**src/rtl/uart_loader_if.sv**
```systemverilog
// uart_loader_if: memory-upload port between the serial loader (master) and its host side (slave).
interface uart_loader_if #(
    parameter int ROM_DEPTH = 14,
    parameter int ISA_WIDTH = 32
);
    logic                 uart_rx;
    logic                 uart_start;
    logic                 uart_write_enable;
    logic [ISA_WIDTH-1:0] uart_data;
    logic [ROM_DEPTH:0]   uart_addr;
    logic                 uart_busy;
    logic                 uart_done;
    logic                 uart_error;

    modport master (
        input  uart_rx, uart_start,
        output uart_write_enable, uart_data, uart_addr, uart_busy, uart_done, uart_error
    );

    modport slave (
        output uart_rx, uart_start,
        input  uart_write_enable, uart_data, uart_addr, uart_busy, uart_done, uart_error
    );
endinterface

```
**src/rtl/uart_loader.sv**
```systemverilog
// uart_loader: 8N1 UART receiver that assembles little-endian words and streams them to the memory upload port.
module uart_loader #(
    parameter int CLKS_PER_BIT = 868,
    parameter int ROM_DEPTH    = 14,
    parameter int ISA_WIDTH    = 32
) (
    input logic           clk,
    input logic           rst,
    uart_loader_if.master bus
);
    localparam int            CW   = $clog2(CLKS_PER_BIT);
    localparam logic [CW-1:0] HALF = CW'(CLKS_PER_BIT / 2 - 1);
    localparam logic [CW-1:0] FULL = CW'(CLKS_PER_BIT - 1);

    typedef enum logic [1:0] {RX_IDLE, RX_START, RX_DATA, RX_STOP} rx_t;
    typedef enum logic [2:0] {S_IDLE, S_RECV, S_WRITE, S_DONE, S_ERR} st_t;

    logic [1:0]           r_sync;
    logic                 r_start_d;
    rx_t                  r_rx, w_rx_nxt;
    st_t                  r_st, w_st_nxt;
    logic [CW-1:0]        r_cnt;
    logic [2:0]           r_bit;
    logic [7:0]           r_shift;
    logic                 r_byte_valid, r_frame_err;
    logic [1:0]           r_idx;
    logic [23:0]          r_word;
    logic [ISA_WIDTH-1:0] r_data;
    logic [ROM_DEPTH:0]   r_addr;
    logic                 w_line, w_run, w_start_edge, w_half, w_full, w_byte_set, w_err_set;

    assign w_line       = r_sync[1];
    assign w_run        = r_st == S_RECV;
    assign w_start_edge = bus.uart_start & ~r_start_d;
    assign w_half       = r_cnt == HALF;
    assign w_full       = r_cnt == FULL;

    // Flops reset high so a start held across reset does not look like a fresh edge.
    always_ff @(posedge clk or posedge rst) begin
        if (rst) begin
            r_sync    <= 2'b11;
            r_start_d <= 1'b1;
        end else begin
            r_sync    <= {r_sync[0], bus.uart_rx};
            r_start_d <= bus.uart_start;
        end
    end

    always_ff @(posedge clk or posedge rst) begin
        if (rst) r_rx <= RX_IDLE;
        else     r_rx <= w_rx_nxt;
    end

    always_comb begin
        w_rx_nxt = r_rx;
        if (!w_run) w_rx_nxt = RX_IDLE;
        else begin
            case (r_rx)
                RX_IDLE:  if (!w_line) w_rx_nxt = RX_START;
                RX_START: if (w_half) w_rx_nxt = w_line ? RX_IDLE : RX_DATA;
                RX_DATA:  if (w_full && r_bit == 3'd7) w_rx_nxt = RX_STOP;
                RX_STOP:  if (w_full) w_rx_nxt = RX_IDLE;
                default:  w_rx_nxt = RX_IDLE;
            endcase
        end
    end

    always_comb begin
        w_byte_set = w_run && r_rx == RX_STOP && w_full && w_line;
        w_err_set  = w_run && r_rx == RX_STOP && w_full && !w_line;
    end

    always_ff @(posedge clk or posedge rst) begin
        if (rst) begin
            r_cnt        <= '0;
            r_bit        <= '0;
            r_shift      <= '0;
            r_byte_valid <= 1'b0;
            r_frame_err  <= 1'b0;
        end else begin
            r_byte_valid <= w_byte_set;
            r_frame_err  <= w_err_set;
            r_cnt        <= (r_rx != w_rx_nxt || w_full) ? '0 : r_cnt + CW'(1);
            if (r_rx == RX_START) r_bit <= '0;
            if (r_rx == RX_DATA && w_full) begin
                r_shift <= {w_line, r_shift[7:1]};
                r_bit   <= r_bit + 3'd1;
            end
        end
    end

    always_ff @(posedge clk or posedge rst) begin
        if (rst) r_st <= S_IDLE;
        else     r_st <= w_st_nxt;
    end

    // A start edge wins over everything, including a byte arriving in the same cycle.
    always_comb begin
        w_st_nxt = r_st;
        if (w_start_edge) w_st_nxt = S_RECV;
        else if ((r_st == S_RECV || r_st == S_WRITE) && !bus.uart_start) w_st_nxt = S_IDLE;
        else begin
            case (r_st)
                S_RECV:  w_st_nxt = r_frame_err ? S_ERR : (r_byte_valid && r_idx == 2'd3) ? S_WRITE : S_RECV;
                S_WRITE: w_st_nxt = &r_addr ? S_DONE : S_RECV;
                default: w_st_nxt = r_st;
            endcase
        end
    end

    always_comb begin
        bus.uart_write_enable = r_st == S_WRITE;
        bus.uart_busy         = r_st == S_RECV || r_st == S_WRITE;
        bus.uart_done         = r_st == S_DONE;
        bus.uart_error        = r_st == S_ERR;
    end

    assign bus.uart_data = r_data;
    assign bus.uart_addr = r_addr;

    always_ff @(posedge clk or posedge rst) begin
        if (rst) begin
            r_idx  <= '0;
            r_word <= '0;
            r_data <= '0;
            r_addr <= '0;
        end else if (w_start_edge) begin
            r_idx  <= '0;
            r_addr <= '0;
        end else if (r_st == S_RECV && r_byte_valid) begin
            r_idx <= r_idx + 2'd1;
            if (r_idx == 2'd3) r_data <= {r_shift, r_word};
            else               r_word[{r_idx, 3'b000} +: 8] <= r_shift;
        end else if (r_st == S_WRITE && !(&r_addr)) begin
            r_addr <= r_addr + (ROM_DEPTH + 1)'(1);
        end
    end
endmodule

```
**src/flat_wrapper.sv**
```systemverilog
// flat-port wrapper written by rule: the top's interface ports become plain ports
module uart_loader_flat 
#(
    parameter int CLKS_PER_BIT = 868,
    parameter int ROM_DEPTH    = 14,
    parameter int ISA_WIDTH    = 32
)
  (clk, rst, bus_uart_rx, bus_uart_start, bus_uart_write_enable, bus_uart_data, bus_uart_addr, bus_uart_busy, bus_uart_done, bus_uart_error);
  uart_loader_if #(.ROM_DEPTH(ROM_DEPTH), .ISA_WIDTH(ISA_WIDTH)) bus_i ();
  input logic clk;
  input logic rst;
  input wire logic [$bits(bus_i.uart_rx)-1:0] bus_uart_rx;
  input wire logic [$bits(bus_i.uart_start)-1:0] bus_uart_start;
  output wire logic [$bits(bus_i.uart_write_enable)-1:0] bus_uart_write_enable;
  output wire logic [$bits(bus_i.uart_data)-1:0] bus_uart_data;
  output wire logic [$bits(bus_i.uart_addr)-1:0] bus_uart_addr;
  output wire logic [$bits(bus_i.uart_busy)-1:0] bus_uart_busy;
  output wire logic [$bits(bus_i.uart_done)-1:0] bus_uart_done;
  output wire logic [$bits(bus_i.uart_error)-1:0] bus_uart_error;
  assign bus_i.uart_rx = bus_uart_rx;
  assign bus_i.uart_start = bus_uart_start;
  assign bus_uart_write_enable = bus_i.uart_write_enable;
  assign bus_uart_data = bus_i.uart_data;
  assign bus_uart_addr = bus_i.uart_addr;
  assign bus_uart_busy = bus_i.uart_busy;
  assign bus_uart_done = bus_i.uart_done;
  assign bus_uart_error = bus_i.uart_error;
  uart_loader #(.CLKS_PER_BIT(CLKS_PER_BIT), .ROM_DEPTH(ROM_DEPTH), .ISA_WIDTH(ISA_WIDTH)) u_core (.clk(clk), .rst(rst), .bus(bus_i));
endmodule
```
**config.mk**
```make
export PLATFORM = ihp-sg13g2
export DESIGN_NAME = uart_loader_flat
export DESIGN_NICKNAME = d
export VERILOG_FILES = /design/src/rtl/uart_loader_if.sv /design/src/rtl/uart_loader.sv /design/src/flat_wrapper.sv
export SDC_FILE = /design/constraint.sdc
export NUM_CORES = 1
export LEC_CHECK = 0
export BUFFER_PORTS_ARGS = -buffer_cell sg13g2_buf_2
export CORE_AREA = 22 22 144 147
export DETAILED_ROUTE_END_ITERATION = 6
export DIE_AREA = 0 0 166 169
export GPL_ROUTABILITY_DRIVEN = 0
export PLACE_DENSITY = 0.77
export SETUP_SLACK_MARGIN = 0.1
export SYNTH_ARGS = -nofsm -noshare
export SYNTH_HDL_FRONTEND = slang
export SYNTH_SLANG_ARGS = --single-unit
```
**constraint.sdc**
```tcl
create_clock -name clk -period 2.9 [get_ports clk]
set_input_delay 0.58 -clock clk [delete_from_list [all_inputs] [get_ports clk]]
set_output_delay 0.58 -clock clk [all_outputs]
set_load 0.01 [all_outputs]
```
**ihp-sg13g2_excerpts/config.mk**
```make
# From ihp-sg13g2/config.mk (excerpt)
# A value set with ?= is a default, which the design's own settings replace.
export DONT_USE_CELLS += \
sg13g2_lgcp_1 \
sg13g2_sighold \
sg13g2_slgcp_1 \
sg13g2_dfrbp_2
export IO_PLACER_V ?= Metal2
export IO_PLACER_H ?= Metal3
export CORE_MARGIN ?= 17.5
export PLACE_DENSITY ?= 0.65
export MIN_ROUTING_LAYER    ?= Metal2
export MAX_ROUTING_LAYER    ?= Metal5
```
**ihp-sg13g2_excerpts/tech.lef**
```lef
# From ihp-sg13g2/lef/sg13g2_tech.lef (excerpt)
LAYER Metal2
  TYPE ROUTING ;
  DIRECTION VERTICAL ;
  PITCH 0.48 ;
  WIDTH 0.20 ;
END Metal2
LAYER Metal3
  TYPE ROUTING ;
  DIRECTION HORIZONTAL ;
  PITCH 0.42 ;
  WIDTH 0.20 ;
END Metal3
LAYER Metal4
  TYPE ROUTING ;
  DIRECTION VERTICAL ;
  PITCH 0.48 ;
  WIDTH 0.20 ;
END Metal4
LAYER Metal5
  TYPE ROUTING ;
  DIRECTION HORIZONTAL ;
  PITCH 0.42 ;
  WIDTH 0.20 ;
END Metal5
# From ihp-sg13g2/lef/sg13g2_stdcell.lef (excerpt)
SITE CoreSite
  CLASS CORE ;
  SIZE 0.48 BY 3.78 ;
END CoreSite
```
**ihp-sg13g2_excerpts/setRC.tcl**
```tcl
# From ihp-sg13g2/setRC.tcl (excerpt)
# Resistance in kohm and capacitance in pF, per um of wire. Final timing uses extracted values instead.
set_layer_rc -layer Metal2 -resistance 2.53519E-03 -capacitance 1.69121E-04
set_layer_rc -layer Metal3 -resistance 1.54329E-03 -capacitance 1.82832E-04
set_layer_rc -layer Metal4 -resistance 6.31424E-04 -capacitance 1.66454E-04
set_layer_rc -layer Metal5 -resistance 6.84051E-04 -capacitance 8.57431E-05
set_wire_rc -signal -resistance 2.07259E-03 -capacitance 1.73072E-04
set_wire_rc -clock -resistance 2.48603E-03 -capacitance 1.44812E-04
```
**ihp-sg13g2_excerpts/cells.lib**
```liberty
/* An excerpt, not the whole library; the values are those that the flow read. It holds, for a
   selection of cell families, the type with the most total area after synthesis of run 1. It also
   covers part of the worst setup path after layout of run 1. Some of that path's arcs have their
   delay table, with only the index points near the path's slews and loads. Further tables are
   examples, with their first few index points only. Everything else is left out. */
/* ihp-sg13g2/lib/sg13g2_stdcell_typ_1p20V_25C.lib */
library (sg13g2_stdcell_typ_1p20V_25C) {
  delay_model : table_lookup;
  capacitive_load_unit (1,pf);
  leakage_power_unit : "1pW";
  time_unit : "1ns";
  voltage_unit : "1V";
  input_threshold_pct_fall : 50;
  input_threshold_pct_rise : 50;
  nom_temperature : 25;
  nom_voltage : 1.2;
  output_threshold_pct_fall : 50;
  output_threshold_pct_rise : 50;
  slew_lower_threshold_pct_fall : 20;
  slew_lower_threshold_pct_rise : 20;
  slew_upper_threshold_pct_fall : 80;
  slew_upper_threshold_pct_rise : 80;
  operating_conditions (sg13g2_stdcell_typ_1p20V_25C) {
    process : 1;
    temperature : 25;
    voltage : 1.2;
  }
  lu_table_template (TIMING_DELAY_7x7ds1) {
    variable_1 : input_net_transition;
    variable_2 : total_output_net_capacitance;
  }
  power_lut_template (passive_POWER_7x1ds1) {
    variable_1 : input_transition_time;
  }
  cell (sg13g2_dfrbpq_1) {
    area : 48.9888;
    cell_leakage_power : 510.516;
    pin (Q) {
      direction : "output";
      function : "IQ";
      timing () {
        related_pin : "CLK";
        timing_sense : non_unate;
        timing_type : rising_edge;
        cell_rise (TIMING_DELAY_7x7ds1) {
          index_1 ("0.0186, 0.0966");
          index_2 ("0.0234, 0.039, 0.0648");
          values ( \
            "0.221556, 0.264872, 0.336742", \
            "0.259702, 0.303134, 0.374646" \
          );
        }
      }
    }
    pin (CLK) {
      direction : "input";
      capacitance : 0.00276968;
      rise_capacitance : 0.00296935;
      fall_capacitance : 0.00253673;
      internal_power () {
        rise_power (passive_POWER_7x1ds1) {
          index_1 ("0.0186, 0.0966, 0.174");
          values ( \
            "0.0110468, 0.0106605, 0.0106869" \
          );
        }
      }
    }
    pin (D) {
      direction : "input";
      capacitance : 0.00141962;
      rise_capacitance : 0.00140953;
      fall_capacitance : 0.00142972;
    }
    pin (RESET_B) {
      direction : "input";
      capacitance : 0.00508666;
      rise_capacitance : 0.00509659;
      fall_capacitance : 0.00507838;
    }
    ff (IQ,IQN) {
      clear : "RESET_B'";
      clocked_on : "CLK";
      next_state : "D";
    }
  }
  cell (sg13g2_inv_1) {
    area : 5.4432;
    pin (Y) {
      direction : "output";
      function : "!(A)";
      timing () {
        related_pin : "A";
        timing_sense : negative_unate;
        timing_type : combinational;
        cell_rise (TIMING_DELAY_7x7ds1) {
          index_1 ("0.0186, 0.0966, 0.174, 0.3294");
          index_2 ("0.001, 0.0234");
          values ( \
            "0.0205647, 0.0848969", \
            "0.0398334, 0.127379", \
            "0.0494593, 0.16103", \
            "0.06145, 0.213087" \
          );
        }
      }
    }
    pin (A) {
      direction : "input";
      capacitance : 0.00286745;
      rise_capacitance : 0.0029192;
      fall_capacitance : 0.00281571;
    }
  }
  cell (sg13g2_mux2_1) {
    area : 18.144;
    cell_leakage_power : 246.339;
    pin (X) {
      direction : "output";
      function : "(!S*A0)+(S*A1)";
    }
    pin (A0) {
      direction : "input";
      capacitance : 0.00278055;
      rise_capacitance : 0.00282301;
      fall_capacitance : 0.00273808;
    }
    pin (A1) {
      direction : "input";
      capacitance : 0.00288461;
      rise_capacitance : 0.0029269;
      fall_capacitance : 0.00284232;
    }
    pin (S) {
      direction : "input";
      capacitance : 0.00505031;
      rise_capacitance : 0.00509659;
      fall_capacitance : 0.00500403;
    }
  }
  cell (sg13g2_nand2_1) {
    area : 7.2576;
    pin (Y) {
      direction : "output";
      function : "!(A*B)";
      timing () {
        related_pin : "B";
        timing_sense : negative_unate;
        timing_type : combinational;
        cell_fall (TIMING_DELAY_7x7ds1) {
          index_1 ("0.0186, 0.0966, 0.174, 0.3294");
          index_2 ("0.0234, 0.039, 0.0648");
          values ( \
            "0.128175, 0.191859, 0.297118", \
            "0.16506, 0.229528, 0.335047", \
            "0.196359, 0.264002, 0.370969", \
            "0.247586, 0.323694, 0.43819" \
          );
        }
      }
    }
    pin (A) {
      direction : "input";
      capacitance : 0.00288593;
      rise_capacitance : 0.00292764;
      fall_capacitance : 0.00284422;
    }
    pin (B) {
      direction : "input";
      capacitance : 0.00297812;
      rise_capacitance : 0.00309603;
      fall_capacitance : 0.0028602;
    }
  }
  cell (sg13g2_nand3_1) {
    area : 9.072;
    cell_leakage_power : 87.1848;
    pin (Y) {
      direction : "output";
      function : "!(A*B*C)";
    }
    pin (A) {
      direction : "input";
      capacitance : 0.00287977;
      rise_capacitance : 0.00291574;
      fall_capacitance : 0.0028438;
    }
    pin (B) {
      direction : "input";
      capacitance : 0.00300949;
      rise_capacitance : 0.00311491;
      fall_capacitance : 0.00290407;
    }
    pin (C) {
      direction : "input";
      capacitance : 0.00297917;
      rise_capacitance : 0.00310025;
      fall_capacitance : 0.00285809;
    }
  }
  cell (sg13g2_nor2b_1) {
    area : 9.072;
    pin (Y) {
      direction : "output";
      function : "!(A+!B_N)";
      timing () {
        related_pin : "B_N";
        timing_sense : positive_unate;
        timing_type : combinational;
        cell_rise (TIMING_DELAY_7x7ds1) {
          index_1 ("0.0966, 0.174");
          index_2 ("0.001, 0.0234");
          values ( \
            "0.105429, 0.236985", \
            "0.126989, 0.258726" \
          );
        }
      }
    }
    pin (A) {
      direction : "input";
      capacitance : 0.00292348;
      rise_capacitance : 0.00299738;
      fall_capacitance : 0.00284958;
    }
    pin (B_N) {
      direction : "input";
      capacitance : 0.00226593;
      rise_capacitance : 0.00229613;
      fall_capacitance : 0.00223574;
    }
  }
}
```
## Cells and area after synthesis of run 1, for the excerpt's cell types

Instances and area:

| library cell | number | area (µm²) |
|---|---|---|
| dfrbpq_1 | 104 | 5094.8 |
| mux2_1 | 64 | 1161.2 |
| nand3_1 | 22 | 199.6 |
| nand2_1 | 16 | 116.1 |
| inv_1 | 14 | 76.2 |
| nor2b_1 | 7 | 63.5 |
| types not in the excerpt (30) | 152 | 1616.6 |
| total | 379 | 8328.0 |

## Slew, load and delay along the final worst setup path of run 1

Loads are pin plus wire capacitance. Wire resistance can move a delay away from a plain table lookup.

- Path type: reg2out
- Launch clock arrival: 0.3356 ns

Arcs:

| library cell | arc | transitions | input wire delay (ns) | input slew (ns) | load capacitance (pF) | arc delay (ns) |
|---|---|---|---|---|---|---|
| dfrbpq_1 | CLK to Q | rise to rise | 0.0000 | 0.0361 | 0.0310 | 0.2507 |
| nor2b_1 | B_N to Y | rise to rise | 0.0006 | 0.1311 | 0.0135 | 0.1882 |
| nand2_1 | B to Y | rise to fall | 0.0001 | 0.1368 | 0.0235 | 0.1817 |
| inv_1 | A to Y | fall to rise | 0.0001 | 0.1485 | 0.0143 | 0.1076 |
| buf_2 | A to X | rise to rise | 0.0002 | 0.0890 | 0.0144 | 0.1106 |

- Arrival: 1.1757 ns
- Required time: 2.3200 ns
- Setup slack: 1.1443 ns

==> results of run 1 <==
-- metal layers --
metal	up-vias	GRT usage	share of wire
Metal1	1610	-	-
Metal4	0	0.0006514	0.012
Metal5	-	0	0
Metal2	1382	0.1664	0.56
Metal3	21	0.09573	0.43
-- synthesized netlist by cell type, types with 9 or more instances --
cell      count  area share
nand3_1      22       0.024
dfrbpq_1    104        0.61
nor3_1       19       0.021
a21oi_1      11       0.012
nand2_1      16       0.014
o21ai_1      18       0.020
nand4_1       9       0.012
inv_1        14      0.0092
nor2_1       19       0.017
mux2_1       64        0.14
and2_1       13       0.014
-- cell type report --
class,instances,area [um2]
Timing Repair Buffer,78,665.9
Clock inverter,8,43.55
Sequential cell,104,5095
Multi-Input combinational cell,251,3028
Clock buffer,17,391.9
Inverter,16,94.35
Fill cell,703,5429
-- worst min path at each step --
stage | from | end | slack (ns)
2_1_floorplan | u_core.r_sync[0] | u_core.r_sync[1] | 0.18
3_3_place_gp | u_core.r_sync[0] | u_core.r_sync[1] | 0.18
3_5_place_dp | u_core.r_sync[0] | u_core.r_sync[1] | 0.19
4_1_cts | u_core.r_sync[0] | u_core.r_sync[1] | 0.20
5_1_grt | u_core.r_sync[0] | u_core.r_sync[1] | 0.20
6_report | u_core.r_sync[0] | u_core.r_sync[1] | 0.19
-- cell families after synthesis --
logic type             after synthesis  synth area share
AND/OR/NAND/NOR                    136            0.1553
flip-flops                         104            0.6118
multiplexers                        64            0.1394
AO/OA/AOI/OAI                       35           0.04095
buffers and inverters               24           0.02462
XOR/XNOR                            16           0.02789
-- power by group --
part	internal [uW]	total [uW]	switching, uW
Combinational	25.6	74.6	49.0
Sequential	1960	1980	17.2
Clock	425	759	334
Total	2410	2810	400
-- worst max-delay path, cell delays in order (launching register included) --
cell,delay [ns]
dfrbpq_1,0.25
nor2b_1,0.19
nand2_1,0.18
inv_1,0.11
buf_2,0.11
-- stage by stage --
stage               worst slack (ns)  total power (uW)  instances    util  hold WS (ns)
detailed placement             1.208              2077        449  0.6024        0.1858
CTS                            1.138              2832        474  0.6319        0.1960
finish                         1.144              2814        474  0.6319        0.1946
global placement               1.271              2073        449  0.6024        0.1847
global route                   1.029              2881        474  0.6319        0.1959
floorplan                     0.3237              2058        379       -        0.1836
-- flip-flops by register name (all words and copies together) (netlist names), 3 cells and up --
register              flops
u_core.r_word            24
u_core.r_cnt             10
u_core.bus.uart_addr     15
u_core.bus.uart_data     32
u_core.r_st               3
u_core.r_shift            8
u_core.r_bit              3
==> results.sh, run 1 <==
export IMPL_status="complete, but fails checks"
export IMPL_failed_checks="fanout limit"
export IMPL_hold_class="reg -> reg"
export IMPL_cts_sinks=104
export IMPL_die_area_um2=28050
export IMPL_antenna_found_initial=0
export IMPL_cts_tree="built"
export IMPL_hold_viol=0
export IMPL_track_usage=0.06340
export IMPL_first_global_vias=3176
export IMPL_place_area_um2=8883
export IMPL_drt_iter0_drc=119
export IMPL_clk_path_buf_depth=2
export IMPL_grt_setup_unrepaired="no"
export IMPL_cp_start_kind="flip-flop"
export IMPL_cts_root_buffer="buf_4"
export IMPL_syn_area_per_cell_um2=21.97
export IMPL_reg2reg_depth=6
export IMPL_rrSetupSlack_ns=1.33
export IMPL_arrival_ns=1.18
export IMPL_synth_ff_type="dfrbpq_1"
export IMPL_drv_slew=0
export IMPL_final_common_cell="dfrbpq_1"
export IMPL_cap_violations=0
export IMPL_syn_num_nets=383
export IMPL_worstPathRequired_ns=2.32
export IMPL_slew_headroom=0.8277
export IMPL_wl_per_cell_um=27.15
export IMPL_via_count=3013
export IMPL_endpoint="bus_uart_write_enable"
export IMPL_design_area_um2=9319
export IMPL_crit_fanout=7
export IMPL_die_x_um=166
export IMPL_dr_wl_metal3_um=5494
export IMPL_setup_viol=0
export IMPL_yosysSeqAreaShare=0.6118
export IMPL_path_clk_slew_ns=0.04
export IMPL_fin_skew_ns=0.006548
export IMPL_globalRoute_totalOverflow=0
export IMPL_grt_pass1_wl_um=20420
export IMPL_grt_max_degree=17
export IMPL_netlist_area_um2=8328
export IMPL_r2r_start="u_core.r_st[0]"
export IMPL_ctsHoldBuffers=0
export IMPL_syn_inst=379
export IMPL_final_cell_mix="dfrbpq_1 (104), mux2_1 (64), buf_2 (55)"
export IMPL_ys_warn_count=1
export IMPL_p_per_area_nw_per_um2=301.9
export IMPL_h_tree_depth=4
export IMPL_fin_nets=472
export IMPL_ios=55
export IMPL_cts_setup_buffers=0
export IMPL_initial_core_util=0.5647
export IMPL_portBuffers=54
export IMPL_area_growth_pct=11.90
export IMPL_ys_ff_latch=104
export IMPL_wl_metal4_um=151
export IMPL_num_rows=32
export IMPL_drc=0
export IMPL_totalWireLength_um=12870
export IMPL_reg2reg_to="u_core.bus.uart_data[22]"
export IMPL_fmax_ghz=0.5696
export IMPL_drive_gt1_frac=0.1793
export IMPL_taps=0
export IMPL_routed_via_density=6.357
export IMPL_drv_fanout=1
export IMPL_crit_type="reg -> out"
export IMPL_period_needed_ns=1.756
export IMPL_diodes=0
export IMPL_end_kind="output pin"
export IMPL_hpwl_um=9658
export IMPL_core_um2=14750
export IMPL_peakVddDrop_mv=8.236
export IMPL_postCtsResizedCells=0
export IMPL_worstMarginPinSlew_ns=0.4320
export IMPL_critPathLaunch="u_core.r_st[1]"
export IMPL_tns_ns=0
export IMPL_hold_depth=0
export IMPL_clock_latency_ns=0.34
export IMPL_cts_buffers=17
export IMPL_leakage_uw=0.3933
export IMPL_drt_metal2_wl_um=7222
export IMPL_yosysUniqueCellTypes=36
export IMPL_ant_nets=0
export IMPL_finalCritPeriodShare=0.6054
export IMPL_die_h_um=169
export IMPL_dr_pass1_iters=4
Note: power is estimated with default switching activity, not from simulation.
==> run 2, diff against run 1 <==
--- a/config.mk
+++ b/config.mk
@@ -6,11 +6,11 @@
 export NUM_CORES = 1
 export LEC_CHECK = 0
 export BUFFER_PORTS_ARGS = -buffer_cell sg13g2_buf_2
-export CORE_AREA = 22 22 144 147
+export CORE_AREA = 22 22 150 153
 export DETAILED_ROUTE_END_ITERATION = 6
-export DIE_AREA = 0 0 166 169
+export DIE_AREA = 0 0 172 175
 export GPL_ROUTABILITY_DRIVEN = 0
-export PLACE_DENSITY = 0.77
+export PLACE_DENSITY = 0.74
 export SETUP_SLACK_MARGIN = 0.1
 export SYNTH_ARGS = -nofsm -noshare
 export SYNTH_HDL_FRONTEND = slang
==> constraint.sdc (replaced) <==
create_clock -name clk -period 1.55 [get_ports clk]
set_input_delay 0.31 -clock clk [delete_from_list [all_inputs] [get_ports clk]]
set_output_delay 0.31 -clock clk [all_outputs]
set_load 0.01 [all_outputs]
==> results.sh, run 2 (same netlist as run 1, synthesis figures left out) <==
export IMPL_final_common_cell="dfrbpq_1"
export IMPL_fin_nets=484
export IMPL_hpwl_um=9698
export IMPL_worstPathRequired_ns=1.77
export IMPL_wl_metal4_um=164
export IMPL_holdWs_ns=0.07744
export IMPL_via_count=3055
export IMPL_track_usage=0.05949
export IMPL_post_route_util=0.5791
export IMPL_setup_viol=0
export IMPL_taps=0
export IMPL_initial_core_util=0.5075
export IMPL_cts_buffers=17
export IMPL_globalRoute_totalOverflow=0
export IMPL_clock_latency_ns=0.34
export IMPL_ios=55
export IMPL_portBuffers=54
export IMPL_hold_class="in -> reg"
export IMPL_drv_fanout=1
export IMPL_status="complete, but fails checks"
export IMPL_drive_gt1_frac=0.2181
export IMPL_cts_sinks=104
export IMPL_finalCritPeriodShare=0.8806
export IMPL_cts_tree="built"
export IMPL_cap_violations=0
export IMPL_n_fill_cell=844
export IMPL_failed_checks="fanout limit"
export IMPL_design_area_um2=9502
export IMPL_largest_register_ffs=32
export IMPL_die_area_um2=30100
export IMPL_drt_metal2_wl_um=6909
export IMPL_tns_ns=0
export IMPL_diodes=0
export IMPL_clk_path_buf_depth=2
export IMPL_multi_input_area_um2=3046
export IMPL_area_growth_pct=14.10
export IMPL_drv_slew=0
export IMPL_h_tree_depth=4
export IMPL_end_kind="flip-flop"
export IMPL_drt_iter0_drc=70
export IMPL_cp_start_kind="flip-flop"
export IMPL_dr_pass1_iters=4
export IMPL_p_per_area_nw_per_um2=555.1
export IMPL_die_h_um=175
export IMPL_routed_via_density=6.286
export IMPL_peakVddDrop_mv=7.170
export IMPL_final_cell_mix="dfrbpq_1 (103), buf_2 (66), mux2_1 (64)"
export IMPL_num_rows=34
export IMPL_seqCellArea_um2=5097
export IMPL_crit_fanout=8
export IMPL_leakage_uw=0.4854
export IMPL_worstMarginPinSlew_ns=0.3164
export IMPL_drc=0
export IMPL_die_x_um=172
export IMPL_grt_max_degree=17
export IMPL_dr_wl_metal3_um=5860
export IMPL_arrival_ns=1.58
export IMPL_totalWireLength_um=12930
export IMPL_core_um2=16410
export IMPL_dp_slack_ns=0.09304
export IMPL_wl_per_cell_um=26.61
export IMPL_ctsHoldBuffers=0
export IMPL_hold_viol=0
export IMPL_period_needed_ns=1.365
export IMPL_fmax_ghz=0.7326
export IMPL_path_clk_slew_ns=0.04
export IMPL_grt_pass1_wl_um=20550
export IMPL_timing_final_ws_setup_ns=0.1850
export IMPL_place_area_um2=9019
export IMPL_ant_nets=0
export IMPL_grt_setup_unrepaired="no"
export IMPL_first_global_vias=3249
export IMPL_crit_type="reg -> reg"
export IMPL_antenna_found_initial=0
export IMPL_slew_headroom=0.8738
export IMPL_cts_root_buffer="buf_4"
export IMPL_fin_skew_ns=0.003186
## run 2: cell count changes in the layout (fill, tap and decap cells not counted), moves of 2 or more
cell,previous run,this run
buf_8,16,18
buf_2,55,66
buf_4,1,4
buf_1,23,19
## run 2: area by class of cell
cell class | count | share of cell area
timing repair buffer | 90 | 0.08707
inverter | 16 | 0.01012
sequential | 104 | 0.5364
clock inverter | 8 | 0.004583
multi-input combinational | 251 | 0.3206
clock buffer | 17 | 0.04124
## run 2: path summary, 6_finish.rpt
check | from | end | slack [ns] | depth (start not counted)
setup / recovery | u_core.r_cnt[6] | u_core.r_shift[2] | 0.19 | 6
hold / removal | bus_uart_rx | u_core.r_sync[0] | 0.08 | 2
setup reg to reg | u_core.r_cnt[6] | u_core.r_shift[2] | 0.19 | 6
hold reg to reg | u_core.r_sync[0] | u_core.r_sync[1] | 0.20 | 0
max in group asynchronous | rst | u_core.bus.uart_addr[8] | 0.87 | 4
min in group asynchronous | rst | u_core.bus.uart_data[18] | 0.25 | 2
## run 2: what timing repair did
action | in CTS | in global routing
pin swaps | 1 | 1
gates resized for setup | 1 | 4
setup buffers | 0 | 3
endpoints found under the setup margin | 2 | 39
## run 2: critical path, stage by stage (launching register included)
cell and delay [ns]:
dfrbpq_1 0.24, nand4_1 0.24, nor4_2 0.17, buf_1 0.19, nand2_2 0.07, buf_1 0.18, mux2_1 0.17
## run 2: layer usage
| metal | vias to the layer above | part of all wire | global-route usage |
|---|---|---|---|
| Metal1 | 1630 | - | - |
| Metal2 | 1382 | 0.53 | 0.1440 |
| Metal3 | 43 | 0.45 | 0.09829 |
| Metal4 | 0 | 0.013 | 0.0001500 |
| Metal5 | - | 0 | 0 |
## run 2: through the flow
step	power [uW]	instances
global placement	3884	458
floorplan	3841	379
global route	5413	486
finish	5275	486
CTS	5308	483
detailed placement	3892	458
## run 2: power by group
group          total [uW]  switching [uW]  internal, uW
registers            3700            31.3          3670
logic                 150            97.4          52.3
clock network        1420             627           795
